**src/rtl/spgd_phase_accum.sv**
```systemverilog
// SPGD dither-phase accumulator: sums ADC samples over phases A and C of each
// A-B-C dither cycle and publishes both sums, counts and the saturated A-C difference.
//   state  | meaning
//   IDLE   | waiting for a fresh entry into phase A
//   ACC_A  | accumulating phase-A samples
//   WAIT_B | phase B, nothing accumulated
//   ACC_C  | accumulating phase-C samples; leaving to A publishes
module spgd_phase_accum #(
  parameter int ADC_WIDTH   = 14,
  parameter int ACC_WIDTH   = 32,
  parameter int CNT_WIDTH   = 24,
  parameter int BLANK_WIDTH = 16
) (
  input  logic                        ADC_CLK,
  input  logic                        RST,
  input  logic signed [ADC_WIDTH-1:0] ADC_IN,
  input  logic [1:0]                  PHASE,
  input  logic [BLANK_WIDTH-1:0]      BLANK,
  output logic signed [ACC_WIDTH-1:0] SUM_A,
  output logic signed [ACC_WIDTH-1:0] SUM_C,
  output logic [CNT_WIDTH-1:0]        CNT_A,
  output logic [CNT_WIDTH-1:0]        CNT_C,
  output logic signed [ACC_WIDTH-1:0] DIFF,
  output logic                        RESULT_VALID,
  output logic                        SAT,
  output logic                        SEQ_ERR
);

  localparam logic [1:0] PH_OFF = 2'b00;
  localparam logic [1:0] PH_A   = 2'b01;
  localparam logic [1:0] PH_B   = 2'b10;
  localparam logic [1:0] PH_C   = 2'b11;
  localparam logic [ACC_WIDTH-1:0] SUM_MAX = {1'b0, {(ACC_WIDTH-1){1'b1}}};
  localparam logic [ACC_WIDTH-1:0] SUM_MIN = {1'b1, {(ACC_WIDTH-1){1'b0}}};

  typedef enum logic [1:0] {IDLE, ACC_A, WAIT_B, ACC_C} state_t;
  state_t state, state_nxt;

  logic [ADC_WIDTH-1:0]   adc_s1;
  logic [1:0]             ph_s1, ph_prev;
  logic [ACC_WIDTH-1:0]   sum_a_w, sum_c_w;
  logic [CNT_WIDTH-1:0]   cnt_a_w, cnt_c_w;
  logic [BLANK_WIDTH-1:0] blank_a, blank_c;
  logic                   sat_w;

  logic enter_a, enter_c, acc_a_en, acc_c_en, publish, seq_err;
  logic upd_a, upd_c, take, sum_ovf, cnt_full, sat_base, sat_next;
  logic [BLANK_WIDTH-1:0] blank_cur, blank_next;
  logic [ACC_WIDTH-1:0]   sum_base, sum_next, diff_sat;
  logic [CNT_WIDTH-1:0]   cnt_base, cnt_next;
  logic [ACC_WIDTH:0]     sample_ext, sum_wide, diff_wide;
  logic                   diff_ovf;

  always_ff @(posedge ADC_CLK or posedge RST) begin
    if (RST) state <= IDLE;
    else     state <= state_nxt;
  end

  always_comb begin
    state_nxt = state;
    case (state)
      IDLE:   if (ph_s1 == PH_A && ph_prev != PH_A) state_nxt = ACC_A;
      ACC_A:  if (ph_s1 == PH_B) state_nxt = WAIT_B;
              else if (ph_s1 != PH_A) state_nxt = IDLE;
      WAIT_B: if (ph_s1 == PH_C) state_nxt = ACC_C;
              else if (ph_s1 == PH_A) state_nxt = ACC_A;
              else if (ph_s1 == PH_OFF) state_nxt = IDLE;
      ACC_C:  if (ph_s1 == PH_A) state_nxt = ACC_A;
              else if (ph_s1 != PH_C) state_nxt = IDLE;
      default: state_nxt = IDLE;
    endcase
  end

  always_comb begin
    enter_a  = (state != ACC_A) && (state_nxt == ACC_A);
    enter_c  = (state != ACC_C) && (state_nxt == ACC_C);
    acc_a_en = (state == ACC_A) && (ph_s1 == PH_A);
    acc_c_en = (state == ACC_C) && (ph_s1 == PH_C);
    publish  = (state == ACC_C) && (ph_s1 == PH_A);
    // phase 00 is a clean abort, never a sequencing error
    seq_err  = ((state == ACC_A)  && (ph_s1 == PH_C)) ||
               ((state == WAIT_B) && (ph_s1 == PH_A)) ||
               ((state == ACC_C)  && (ph_s1 == PH_B)) ||
               ((state == IDLE)   && ph_s1[1] && (ph_s1 != ph_prev));
  end

  assign sample_ext = {{(ACC_WIDTH+1-ADC_WIDTH){adc_s1[ADC_WIDTH-1]}}, adc_s1};

  always_comb begin
    upd_a     = enter_a | acc_a_en;
    upd_c     = enter_c | acc_c_en;
    blank_cur = '0;
    sum_base  = '0;
    cnt_base  = '0;
    if (upd_a) begin
      blank_cur = enter_a ? BLANK : blank_a;
      sum_base  = enter_a ? '0 : sum_a_w;
      cnt_base  = enter_a ? '0 : cnt_a_w;
    end else if (upd_c) begin
      blank_cur = enter_c ? BLANK : blank_c;
      sum_base  = enter_c ? '0 : sum_c_w;
      cnt_base  = enter_c ? '0 : cnt_c_w;
    end
    sat_base   = enter_a ? 1'b0 : sat_w;
    take       = (upd_a | upd_c) && (blank_cur == '0);
    sum_wide   = {sum_base[ACC_WIDTH-1], sum_base} + sample_ext;
    sum_ovf    = sum_wide[ACC_WIDTH] ^ sum_wide[ACC_WIDTH-1];
    cnt_full   = &cnt_base;
    sum_next   = sum_base;
    cnt_next   = cnt_base;
    blank_next = blank_cur;
    sat_next   = sat_base;
    if (blank_cur != '0) begin
      blank_next = blank_cur - BLANK_WIDTH'(1);
    end else if (take) begin
      sum_next = sum_ovf ? (sum_wide[ACC_WIDTH] ? SUM_MIN : SUM_MAX) : sum_wide[ACC_WIDTH-1:0];
      cnt_next = cnt_full ? cnt_base : cnt_base + CNT_WIDTH'(1);
      sat_next = sat_base | sum_ovf | cnt_full;
    end
    diff_wide = {sum_a_w[ACC_WIDTH-1], sum_a_w} - {sum_c_w[ACC_WIDTH-1], sum_c_w};
    diff_ovf  = diff_wide[ACC_WIDTH] ^ diff_wide[ACC_WIDTH-1];
    diff_sat  = diff_ovf ? (diff_wide[ACC_WIDTH] ? SUM_MIN : SUM_MAX) : diff_wide[ACC_WIDTH-1:0];
  end

  always_ff @(posedge ADC_CLK or posedge RST) begin
    if (RST) begin
      adc_s1       <= '0;
      ph_s1        <= PH_OFF;
      ph_prev      <= PH_OFF;
      sum_a_w      <= '0;
      sum_c_w      <= '0;
      cnt_a_w      <= '0;
      cnt_c_w      <= '0;
      blank_a      <= '0;
      blank_c      <= '0;
      sat_w        <= 1'b0;
      SUM_A        <= '0;
      SUM_C        <= '0;
      CNT_A        <= '0;
      CNT_C        <= '0;
      DIFF         <= '0;
      SAT          <= 1'b0;
      RESULT_VALID <= 1'b0;
      SEQ_ERR      <= 1'b0;
    end else begin
      adc_s1       <= ADC_IN;
      ph_s1        <= PHASE;
      ph_prev      <= ph_s1;
      RESULT_VALID <= publish;
      SEQ_ERR      <= seq_err;
      if (upd_a) begin
        blank_a <= blank_next;
        sum_a_w <= sum_next;
        cnt_a_w <= cnt_next;
      end
      if (upd_c) begin
        blank_c <= blank_next;
        sum_c_w <= sum_next;
        cnt_c_w <= cnt_next;
      end
      if (upd_a | upd_c) sat_w <= sat_next;
      // publish reads the finished cycle; a same-edge A entry only touches the working copy
      if (publish) begin
        SUM_A <= sum_a_w;
        SUM_C <= sum_c_w;
        CNT_A <= cnt_a_w;
        CNT_C <= cnt_c_w;
        DIFF  <= diff_sat;
        SAT   <= sat_w | diff_ovf;
      end
    end
  end

endmodule

```
**config.mk**
```make
export PLATFORM = asap7
export DESIGN_NAME = spgd_phase_accum
export DESIGN_NICKNAME = d
export VERILOG_FILES = /design/src/rtl/spgd_phase_accum.sv
export SDC_FILE = /design/constraint.sdc
export NUM_CORES = 1
export LEC_CHECK = 0
export ABC_AREA = 1
export BUFFER_PORTS_ARGS = -buffer_cell BUFx3_ASAP7_75t_R
export CAP_MARGIN = 20
export CORE_MARGIN = 3
export CORE_UTILIZATION = 60
export CORNER = WC
export CTS_CLUSTER_DIAMETER = 15
export CTS_CLUSTER_SIZE = 30
export DETAILED_ROUTE_END_ITERATION = 8
export PLACE_DENSITY = 0.81
export SLEW_MARGIN = 25
export SYNTH_ARGS = -nofsm -noshare
export SYNTH_HDL_FRONTEND = slang
export SYNTH_SLANG_ARGS = --single-unit
```
**constraint.sdc**
```tcl
# times in ps, capacitances in fF
create_clock -name ADC_CLK -period 3510 [get_ports ADC_CLK]
set_clock_uncertainty 10 [all_clocks]
set_input_delay 702 -clock ADC_CLK [delete_from_list [all_inputs] [get_ports ADC_CLK]]
set_output_delay 702 -clock ADC_CLK [all_outputs]
set_load 5 [all_outputs]
```
Yosys cells after proc, flatten, opt, wreduce, memory -nomap -nowiden
Cells that the tools add are included.
{"block": "classes", "n_bitwise": 8, "reduce_logical": 20, "addsub": 4, "eq_ne": 14, "n_mux": 34}
{"operator": "32-bit two-way mux", "n": 10}
{"operator": "24-bit two-way mux", "n": 7}
{"operator": "16-bit two-way mux", "n": 5}
{"operator": "32-bit by 14-bit adder with 33-bit output", "n": 1}
{"operator": "32-bit by 32-bit subtractor with 33-bit output", "n": 1}
{"operator": "24-bit by 1-bit adder with 24-bit output, second input constant", "n": 1}
{"operator": "24-bit AND reduction", "n": 1}
{"operator": "16-bit logical NOT", "n": 1}
{"operator": "2-bit two-way mux", "n": 8}
{"operator": "16-bit nonzero test", "n": 1}
{"operator": "16-bit by 1-bit subtractor with 16-bit output, second input constant", "n": 1}
{"operator": "1-bit logical AND", "n": 12}
{"operator": "2-bit == test, second input constant", "n": 5}
{"operator": "2-bit case mux with 4 select lines", "n": 1}
{"operator": "2-bit by 1-bit == test with 1-bit output, second input constant", "n": 3}
{"operator": "2-bit by 1-bit inequality test with 1-bit output, second input constant", "n": 3}
{"operator": "1-bit bitwise OR", "n": 6}
{"operator": "2-bit logical NOT", "n": 2}
{"operator": "2-bit inequality test, second input constant", "n": 2}
{"operator": "1-bit logical OR", "n": 3}
{"operator": "1-bit two-way mux", "n": 3}
{"operator": "2-bit inequality test", "n": 1}
{"operator": "1-bit bitwise XOR", "n": 2}
{"block": "word_totals", "input_bits": 34, "reg_bits": 312, "output_inout_bits": 147}

Logic depth before layout (Yosys ltp)
Gate-level depths: netlist of the first run.
{"block": "logic_depth", "word_depth": 16, "mapped_depth": 28, "ltp_nobuf": 23}

Worst setup path before layout of the first run
Ideal clock, no wire load.
{"block": "synth_path", "path_type": "in2reg", "from": "in BLANK[1]", "to": "reg cnt_a_w[5]", "stages": 16, "arrival_ps": 1126.2, "setup_ps": 37.7, "required_ps": 3462.3, "slack_ps": 2336.1, "cell_sequence": "NAND2x1 -> OA21x2 -> INVx1 -> AOI21x1 -> NAND2x1 -> NOR2x1 -> NAND2x2 -> NOR2x2 -> NAND2x2 -> NOR2x2 -> BUFx6f -> NAND3x2 -> NOR2x1 -> INVx1 -> NAND2x1 -> AOI21x1"}
{"block": "synth_between", "elab_chain_cells": 7, "word_cells_on_any_way": 9, "classes_between": "mux: 6; reduce/logical: 3"}
{"element": "start, declared", "line_no": "18", "rtl": "input logic [BLANK_WIDTH-1:0] BLANK,"}
{"element": "16-bit two-way mux", "line_no": "100", "rtl": "blank_cur = enter_c ? BLANK : blank_c;"}
{"element": "16-bit two-way mux", "line_no": "99", "rtl": "end else if (upd_c) begin"}
{"element": "16-bit two-way mux *", "line_no": "95", "rtl": "if (upd_a) begin"}
{"element": "16-bit logical NOT", "line_no": "105", "rtl": "take = (upd_a | upd_c) && (blank_cur == '0);"}
{"element": "1-bit logical AND", "line_no": "105"}
{"element": "24-bit two-way mux", "line_no": "115", "rtl": "end else if (take) begin"}
{"element": "24-bit two-way mux *", "line_no": "113", "rtl": "if (blank_cur != '0) begin"}
{"element": "end signal, assigned", "line_no": "154", "rtl": "cnt_a_w <= cnt_next;"}
{"element": "end, declared", "line_no": "42", "rtl": "logic [CNT_WIDTH-1:0] cnt_a_w, cnt_c_w;"}
Mark *: on every way between the ends. The rest lies on a longest branch, timed or not.
A chain may end at the register's enable or synchronous reset.

Worst setup path after layout of the first run
{"block": "layout_path", "from": "reg ph_s1[1]", "to": "reg sum_c_w[0]"}
{"block": "layout_between", "elab_chain_cells": 15, "word_cells_on_any_way": 42, "classes_between": "add/sub: 1; eq/ne: 7; mux: 21; bitwise: 4; reduce/logical: 9"}
{"element": "start, declared", "line_no": "40", "rtl": "logic [1:0] ph_s1, ph_prev;"}
{"element": "start signal, assigned", "line_no": "128", "rtl": "ph_s1 <= PH_OFF;"}
{"element": "start signal, assigned", "line_no": "147", "rtl": "ph_s1 <= PHASE;"}
{"element": "2-bit logical NOT", "line_no": "67", "rtl": "else if (ph_s1 == PH_OFF) state_nxt = IDLE;"}
{"element": "2-bit two-way mux", "line_no": "67"}
{"element": "2-bit two-way mux", "line_no": "66", "rtl": "else if (ph_s1 == PH_A) state_nxt = ACC_A;"}
{"element": "2-bit two-way mux", "line_no": "65", "rtl": "WAIT_B: if (ph_s1 == PH_C) state_nxt = ACC_C;"}
{"element": "2-bit case mux with 4 select lines", "line_no": "61", "rtl": "case (state)"}
{"element": "2-bit == test", "line_no": "76", "rtl": "enter_c = (state != ACC_C) && (state_nxt == ACC_C);"}
{"element": "1-bit logical AND", "line_no": "76"}
{"element": "32-bit two-way mux or 1-bit bitwise OR (tied branches)", "line_no": "101, 91"}
{"element": "32-bit two-way mux", "line_no": "99"}
{"element": "32-bit two-way mux", "line_no": "95"}
{"element": "32-bit by 14-bit adder with 33-bit output", "line_no": "106", "rtl": "sum_wide = {sum_base[ACC_WIDTH-1], sum_base} + sample_ext;"}
{"element": "32-bit two-way mux or 1-bit bitwise XOR (tied branches)", "line_no": "116, 107"}
{"element": "32-bit two-way mux", "line_no": "116", "rtl": "sum_next = sum_ovf ? (sum_wide[ACC_WIDTH] ? SUM_MIN : SUM_MAX) : sum_wide[ACC_WIDTH-1:0];"}
{"element": "32-bit two-way mux", "line_no": "115"}
{"element": "32-bit two-way mux", "line_no": "113"}
{"element": "end signal, assigned", "line_no": "158", "rtl": "sum_c_w <= sum_next;"}
{"element": "end, declared", "line_no": "41", "rtl": "logic [ACC_WIDTH-1:0] sum_a_w, sum_c_w;"}
Parallel ways exist; a longest one is shown, timed or not.

==> results of run 1 <==
## flip-flops by register name, indices dropped and copies added, names as in the netlist
| signal | count |
|---|---|
| CNT_C | 24 |
| DIFF | 32 |
| ph_s1 | 2 |
| SUM_C | 32 |
| RESULT_VALID | 1 |
| CNT_A | 24 |
| cnt_c_w | 24 |
| cnt_a_w | 24 |
| state | 2 |
| SUM_A | 32 |
| SEQ_ERR | 1 |
| SAT | 1 |
| sum_c_w | 32 |
| blank_a | 16 |
| sum_a_w | 32 |
| adc_s1 | 14 |
| blank_c | 16 |
| ph_prev | 2 |
| sat_w | 1 |
## through the flow
stage          instance area [µm²]  hold WS (ps)  power (W)   util
3_5_place_dp                   345          73.4   0.000314  0.664
2_1_floorplan                  330          69.1   0.000279      -
6_report                       352          72.6   0.000362  0.679
5_1_grt                        352          75.5   0.000375  0.679
4_1_cts                        350          72.9   0.000361  0.673
3_3_place_gp                   344          71.9   0.000311  0.662
## cell usage in the layout, fill, tap and decap left out, types with 7 or more instances in the layout
cell type and count:
BUFx6f 9, NOR2x2 7, INVx1 433, AOI22x1 20, NOR2x1 210, NAND3x1 66, AO21x1 236, OAI21x1 138
BUFx3 188, OR3x1 10, NAND2x1 221, AND3x1 131, BUFx2 12, AO22x1 9, AO32x1 17, AO221x1 20
OA21x2 67, XOR2x2 52, BUFx16f 16, AND2x2 134, NAND2x2 7, AOI21x1 201, DFFASRHQNx1 312, XNOR2x2 29
NOR3x1 8, TIEHIx1 312
## cells by family (layout without fill, tap and decap cells)
kind of cell / Yosys count / in the layout / synth area share
buffers and inverters: 559 / 687 / 0.0913
adders and majority gates: 9 / 9 / 0.00465
DFF: 312 / 312 / 0.374
other: 1 / 312 / 0.000138
AOI/OAI and AO/OA: 717 / 717 / 0.245
xor gates and xnor gates: 81 / 81 / 0.0411
and+or+nand+nor: 806 / 806 / 0.244
## how the worst max path moves through the flow
stage,from,end,cells past startpoint
after detailed placement,BLANK[1],sum_a_w[0],16
after floorplan,RST,CNT_A[0],1
after global placement,BLANK[1],sum_a_w[0],16
after CTS,ph_s1[1],sum_a_w[0],19
after global routing,ph_s1[1],sum_c_w[0],19
final,ph_s1[1],sum_c_w[0],19
## area by class of cell
type,instances,share of cell area
Tie cell,312,0.0387
Clock inverter,2,0.000745
Tap cell,168,0.0139
Sequential cell,312,0.336
Timing Repair Buffer,227,0.0630
Inverter,443,0.0557
Multi-Input combinational cell,1613,0.480
Clock buffer,15,0.0124
## power by group through the flow
stage	clock (W)	combinational, W	sequential (W)
floorplan	0	0.000160	0.000120
global placement	0	0.000190	0.000121
detailed placement	0	0.000193	0.000121
CTS	0.0000481	0.000193	0.000120
global route	0.0000505	0.000203	0.000121
finish	0.0000478	0.000195	0.000120
## worst max-delay path, cell delays in order, from the launching register on
cell and delay (ps):
DFFASRHQNx1 134, INVx3 36, NOR2x1 110, BUFx5 117
NAND3x1 25, AND2x2 46, NOR2x2 103, BUFx3 145
AOI21x1 50, NAND2x1 39, NOR2x1 46, NAND2x2 42
NOR2x2 39, NAND2x2 33, BUFx2 114, NOR2x2 99
INVx4 78, NOR2x1 31, AO21x1 46, AOI21x1 21
## routing by layer
layer  vias to the layer above  track usage  share of wire
M1                        8515            -              -
M2                       12800        0.239           0.34
M3                        1682        0.222           0.50
M4                         155       0.0322           0.14
M5                           4       0.0151          0.025
M6                           2            0              0
M7                           -     0.000867        0.00094
==> impl_metrics.tcl, run 1 <==
set metrics [dict create \
    syn_area_per_cell_um2 0.127 \
    diodes 0 \
    rsz0062_at_grt "false" \
    dieWidth_um 29.0 \
    pre_cts_slack_ps 2043 \
    post-route-min-period_ps 1450 \
    synth_cell_type_count 40 \
    drive_gt1_frac 0.192 \
    seq_area_um2 118 \
    dr.pass1.iters 5 \
    drtAntennaViolNets 0 \
    p_leak_nw 3710 \
    tightest_slew_ps 237 \
    core_um2 519 \
    arrival_ps 1526 \
    maxSlewViolCount 0 \
    synth_area_um2 316 \
    r2r_end "sum_c_w[0]" \
    pin_count 181 \
    cts.sinks 312 \
    synthFlopType "DFFASRHQNx1" \
    yosys-top-cells-count "437 x INVx1, 312 x DFFASRHQNx1, 236 x AO21x1, 221 x NAND2x1, 210 x NOR2x1" \
    ir_drop_mv 0.427 \
    yosys.area.top_type "DFFASRHQNx1" \
    final-hold-violation-count 0 \
    switchingPower_w 0.000152 \
    worstHoldPathCells 1 \
    cp.required_ps 3585 \
    path_max_fanout 51 \
    synth_top_area_frac 0.374 \
    worst_setup_path_end_kind "register" \
    drcViolationCount 0 \
    wl_m3_mm 3.73 \
    n_fill_cell 2722 \
    area_growth_syn_to_layout_pct 11.4 \
    grt.overflow.total 0 \
    cts_resized 0 \
    cap_violations 0 \
    status "finished clean" \
    yosys_warnings 1 \
    switching_share 0.419 \
    fp.dieH_um 29.0 \
    setup_ws_ps 2060 \
    cts_hold_buf 0 \
    via_count 23100 \
    finalCritPeriodShare 0.413 \
    clockPowerShare 0.132 \
    place.gp.congestion 0.629 \
    p_int_w 0.000207 \
    r2r_slack_ps 2060 \
    grt_pass1_vias 21100 \
    finalWirelength_mm 7.47 \
    path_class "reg -> reg" \
    hold_class "reg -> reg" \
    async_reset_ff_frac 1.00 \
    r2r_start "ph_s1[1]" \
    p_per_area_nw_per_um2 1030 \
    multi_input_area_um2 169 \
    via_per_inst 7.47 \
    cts_tree "built" \
    hpwl_mm 5.81 \
    numCtsBuffers 14 \
    synth_most_common_cell "INVx1" \
    rows 84 \
    p_seq_frac 0.330 \
    yosys-top-cells-area "DFFASRHQNx1 37%, AOI21x1 7.4%, AO21x1 6.5%" \
    avgRoutedWirePerCell_um 2.42 \
    die_area_um2 839 \
    post-cts-setup-buffer-count 0 \
    clk_pin_slew_ps 29 \
    grt_max_degree 89 \
    max_freq_mhz 690 \
    grt_first_pass_wirelength_mm 11.5 \
    cp-start-kind "register" \
    h-tree-depth 1 \
    relSlewSlack 0.260 \
    clock_latency_ps 126 \
    drt_iter0_markers 479 \
    post-place-cells 3063 \
    synth-seq-cells 312 \
    finalSetupViolations 0 \
    synth_cells 2485 \
    root_buffer "BUFx8" \
    drt-m2-wl_mm 2.53 \
    dr_wl_m4_mm 1.02 \
    rr_worst_depth 19 \
    ys_seq_area_frac 0.374 \
    start_util 0.609 \
    grt_usage 0.105 \
    nNetsFinal 2961 \
    io_buffers 180 \
    min_to "cnt_c_w[21]" \
    power_frac_comb 0.538 \
    worstHoldStart "cnt_c_w[21]" \
    tns_ps 0 \
    fin_cells 3092 \
    clock_path_buffers 3 \
]
Note: power is estimated with default switching activity, not from simulation.
==> inputs of run 2 (changes only) <==
==> constraint.sdc (replaced) <==
# times in ps, capacitances in fF
create_clock -name ADC_CLK -period 1430 [get_ports ADC_CLK]
set_clock_uncertainty 10 [all_clocks]
set_input_delay 286 -clock ADC_CLK [delete_from_list [all_inputs] [get_ports ADC_CLK]]
set_output_delay 286 -clock ADC_CLK [all_outputs]
set_load 5 [all_outputs]
==> impl_metrics.tcl, run 2 (synthesized netlist as in run 1, its figures left out) <==
set metrics [dict create \
    diodes 0 \
    area_growth_syn_to_layout_pct 11.2 \
    cpMaxStageDelayCell "DFFASRHQNx1" \
    drtAntennaViolNets 0 \
    post-cts-setup-buffer-count 0 \
    nNetsFinal 2954 \
    clock_latency_ps 126 \
    dieWidth_um 29.0 \
    multi_input_area_um2 169 \
    final_common_cell "INVx1" \
    p_leak_nw 3680 \
    n_fill_cell 2748 \
    place.gp.congestion 0.612 \
    hpwl_mm 5.74 \
    grt_usage 0.104 \
    crit_start "ph_s1[0]" \
    switching_share 0.422 \
    path_max_fanout 18 \
    path_cells "NOR2x2, NAND2x1, NOR2x1, OAI21x1, NAND2x1, NOR2x1, NAND2x1, NOR2x1, OAI21x1, AOI21x1, AO21x1, AOI21x1, OA211x2, FAx1, NOR2x1, BUFx2, NOR2x1, AO21x1, AOI21x1, NOR2x1, AO21x1" \
    finalSetupViolations 0 \
    p_per_area_nw_per_um2 2510 \
    via_count 23100 \
    tightest_slew_ps 244 \
    hold_class "reg -> reg" \
    arrival_ps 1353 \
    maxSlewViolCount 0 \
    pin_count 181 \
    placed_cell_area_um2 345 \
    critPathMaxStageDelay_ps 141 \
    numCtsBuffers 14 \
    drt_iter0_markers 564 \
    drcViolationCount 0 \
    ir_drop_mv 1.10 \
    start_util 0.609 \
    switchingPower_w 0.000372 \
    avgRoutedWirePerCell_um 2.40 \
    relSlewSlack 0.238 \
    dr.pass1.iters 6 \
    io_buffers 180 \
    drive_gt1_frac 0.190 \
    h-tree-depth 1 \
    cp-start-kind "register" \
    grt_first_pass_wirelength_mm 11.3 \
    cts_resized 0 \
    seq_area_um2 118 \
    power_frac_comb 0.537 \
    tns_ps 0 \
    via_per_inst 7.48 \
    cts_tree "built" \
    final_area_um2 352 \
    worst_setup_path_end_kind "register" \
    p_int_w 0.000507 \
    finalCritPeriodShare 0.877 \
    die_area_um2 839 \
    post-route-min-period_ps 1255 \
    cap_violations 0 \
    fp.dieH_um 29.0 \
    final_cell_mix "432 x INVx1, 312 x DFFASRHQNx1, 312 x TIEHIx1" \
    final-hold-violation-count 0 \
    worst_path_most_repeated_cell "NOR2x1" \
    cts_hold_buf 0 \
    grt_max_degree 75 \
    p_seq_frac 0.331 \
    rows 84 \
    grt.overflow.total 0 \
    final_core_util 0.677 \
    status "finished clean" \
    rsz0062_at_grt "false" \
    path_class "reg -> reg" \
    cp.required_ps 1528 \
    r2r_start "ph_s1[0]" \
    max_freq_mhz 797 \
    worstHoldStart "cnt_a_w[21]" \
    clock_path_buffers 3 \
    grt_pass1_vias 20800 \
    cts.sinks 312 \
    core_um2 519 \
    power_w 0.000883 \
    clk_pin_slew_ps 33 \
    root_buffer "BUFx8" \
    clockPowerShare 0.132 \
    finalWirelength_mm 7.42 \
]
-- run 2: cell types whose count changed in the layout (fill, tap and decap cells not counted), sizes merged --
| cell | before | now |
|---|---|---|
| INV | 445 | 444 |
| CKINVDC | 0 | 1 |
| BUF | 242 | 235 |
-- run 2: metal layers --
layer | vias up | part of all wire | wire length, µm | global-route usage
M4 | 161 | 0.14 | 1020 | 0.0297
M6 | 0 | 0 | 0 | 0
M1 | 8501 | - | - | -
M7 | - | 0 | 0 | 0
M5 | 0 | 0.029 | 212 | 0.0190
M3 | 1758 | 0.50 | 3680 | 0.217
M2 | 12700 | 0.34 | 2510 | 0.237
-- run 2: layout make-up --
cell class	count	area share
tie cells	312	0.0388
repair buffers	220	0.0602
flip-flops and latches	312	0.336
clock inverters	2	0.00124
clock buffers	15	0.0124
inverters	443	0.0560
multi-input cells	1613	0.481
well taps	168	0.0139
-- run 2: power by group through the flow --
stage,clock network (W),logic [W],registers [W]
3_5_place_dp,0,0.000468,0.000297
5_1_grt,0.000123,0.000493,0.000296
3_3_place_gp,0,0.000464,0.000295
2_1_floorplan,0,0.000388,0.000291
6_report,0.000116,0.000474,0.000293
4_1_cts,0.000117,0.000470,0.000293
-- run 2: worst max-delay path: cells and delay by family, from the launching register on --
family                     cells  cell delay (ps)
adders and majority gates      1              100
buffers and inverters          1              106
AOI/OAI and AO/OA              9              333
DFF                            1              141
and+or+nand+nor               10              539
-- run 2: worst paths after layout --
| check | slack (ps) | to | cells past startpoint |
|---|---|---|---|
| setup / recovery | 175 | sum_c_w[6] | 21 |
| hold / removal | 71 | cnt_a_w[21] | 1 |
| setup reg to reg | 175 | sum_c_w[6] | 21 |
| hold reg to reg | 71 | cnt_a_w[21] | 1 |
| max in group asynchronous | 982 | sum_c_w[3] | 5 |
| min in group asynchronous | 178 | CNT_A[1] | 2 |
-- run 2: stage by stage --
step	instances	hold WS (ps)	setup WS [ps]
2_1_floorplan	2796	69.1	291
4_1_cts	3075	72.1	185
3_3_place_gp	3054	71.8	217
3_5_place_dp	3058	72.5	198
6_report	3085	71.0	175
5_1_grt	3085	75.1	125
==> inputs of run 3 (changes only) <==
--- a/config.mk
+++ b/config.mk
@@ -8,6 +8,7 @@
 export ABC_AREA = 1
 export BUFFER_PORTS_ARGS = -buffer_cell BUFx3_ASAP7_75t_R
 export CAP_MARGIN = 20
+export CORE_ASPECT_RATIO = 0.6
 export CORE_MARGIN = 3
 export CORE_UTILIZATION = 60
 export CORNER = WC
==> impl_metrics.tcl, run 3 (synthesized netlist as in run 1, its figures left out) <==
set metrics [dict create \
    finalWirelength_mm 8.28 \
    io_buffers 180 \
    grt_usage 0.113 \
    dieWidth_um 35.6 \
    placed_cell_area_um2 345 \
    p_per_area_nw_per_um2 2510 \
    grt_first_pass_wirelength_mm 12.3 \
    maxSlewViolCount 0 \
    core_um2 511 \
    post-cts-setup-buffer-count 0 \
    root_buffer "BUFx8" \
    cts_resized 0 \
    diodes 0 \
    h-tree-depth 1 \
    worst_setup_path_end_kind "register" \
    fp.dieH_um 23.8 \
    grt_max_degree 93 \
    final_core_util 0.697 \
    cts.sinks 312 \
    dr.pass1.iters 6 \
    drt_iter0_markers 525 \
    cap_violations 0 \
    tightest_slew_ps 232 \
    rows 64 \
    numCtsBuffers 14 \
    post-route-min-period_ps 1263 \
    final_area_um2 356 \
    max_freq_mhz 792 \
    status "finished clean" \
    tns_ps 0 \
    cts_tree "built" \
    ir_drop_mv 1.41 \
    clk_pin_slew_ps 31 \
    die_area_um2 848 \
    place.gp.congestion 0.656 \
    via_per_inst 7.82 \
    nNetsFinal 2971 \
    hpwl_mm 6.45 \
    power_w 0.000894 \
    pin_count 181 \
    finalCritPeriodShare 0.883 \
    cp-start-kind "register" \
    clock_latency_ps 125 \
    p_leak_nw 3830 \
    grt_pass1_vias 20800 \
    drive_gt1_frac 0.194 \
    path_max_fanout 18 \
    avgRoutedWirePerCell_um 2.68 \
    hold_class "reg -> reg" \
    arrival_ps 1365 \
    via_count 24200 \
    finalSetupViolations 0 \
    clock_path_buffers 3 \
    final_common_cell "INVx1" \
    final-hold-violation-count 0 \
    relSlewSlack 0.275 \
    final_cell_mix "433 x INVx1, 312 x DFFASRHQNx1, 312 x TIEHIx1" \
    rsz0062_at_grt "false" \
    drtAntennaViolNets 0 \
    area_growth_syn_to_layout_pct 12.6 \
    cp.required_ps 1532 \
    start_util 0.619 \
    grt.overflow.total 0 \
    cts_hold_buf 0 \
    drcViolationCount 0 \
    path_class "reg -> reg" \
]
run 3: changes by cell type in the layout (fill, tap and decap cells not counted), moves of 2 or more:
cell / previous run / this run
BUFx12f: 6 / 10
BUFx16f: 14 / 24
BUFx6f: 2 / 4
BUFx3: 189 / 187
BUFx5: 7 / 5
BUFx2: 11 / 14
BUFx10: 2 / 4
run 3: per-layer routing:
layer  part of all wire  wire length (µm)  GRT usage  up-vias
M7                    0                 0          0        -
M6               0.0022                18    0.00128        0
M5                0.028               231     0.0162       10
M4                 0.21              1740     0.0614      218
M3                 0.42              3470      0.195     2503
M2                 0.34              2830      0.284    12900
M1                    -                 -          -     8534
run 3: metrics by stage:
step | worst slack (ps) | hold WS (ps) | instances
after floorplan | 291 | 69.1 | 2796
after global placement | 213 | 71.9 | 3048
after detailed placement | 212 | 72.4 | 3056
after CTS | 201 | 72.0 | 3072
after global routing | 150 | 73.8 | 3094
final | 167 | 71.4 | 3094
run 3: cell type report:
cell class / instances / area, µm²
multi-input cells: 1613 / 169
fillers: 2583 / 155
flip-flops and latches: 312 / 118
repair buffers: 237 / 26.0
inverters: 443 / 19.7
tie cells: 312 / 13.6
well taps: 161 / 4.69
clock buffers: 15 / 4.37
clock inverters: 1 / 0.408
run 3: worst max-delay path, stage by stage, from the launching register on:
cell and delay (ps):
DFFASRHQNx1 143, NOR2x2 102, NAND2x1 124, NOR2x1 75, OAI21x1 56, NAND2x1 43, NOR2x1 34, NAND2x1 20
NOR2x1 25, OAI21x1 27, AOI21x1 33, AO21x1 36, AOI21x1 15, OA211x2 54, FAx1 103, NOR2x1 38
BUFx2 109, NOR2x1 60, AO21x1 44, AOI21x1 27, NOR2x1 23, AO21x1 40
run 3: final timing paths:
kind,from,endpoint,slack (ps),cells past startpoint
worst max-delay path,ph_s1[0],sum_c_w[6],167,21
worst min register to register,cnt_a_w[15],cnt_a_w[15],71,1
max in group asynchronous,RST,adc_s1[8],1001,6
worst max register to register,ph_s1[0],sum_c_w[6],167,21
worst min-delay path,cnt_a_w[15],cnt_a_w[15],71,1
min in group asynchronous,RST,SUM_C[19],160,2
run 3: power by group:
group	switching (W)	internal, W	total (W)
combinational	0.000272	0.000204	0.000479
sequential	0.0000418	0.000253	0.000296
clock	0.0000666	0.0000518	0.000118
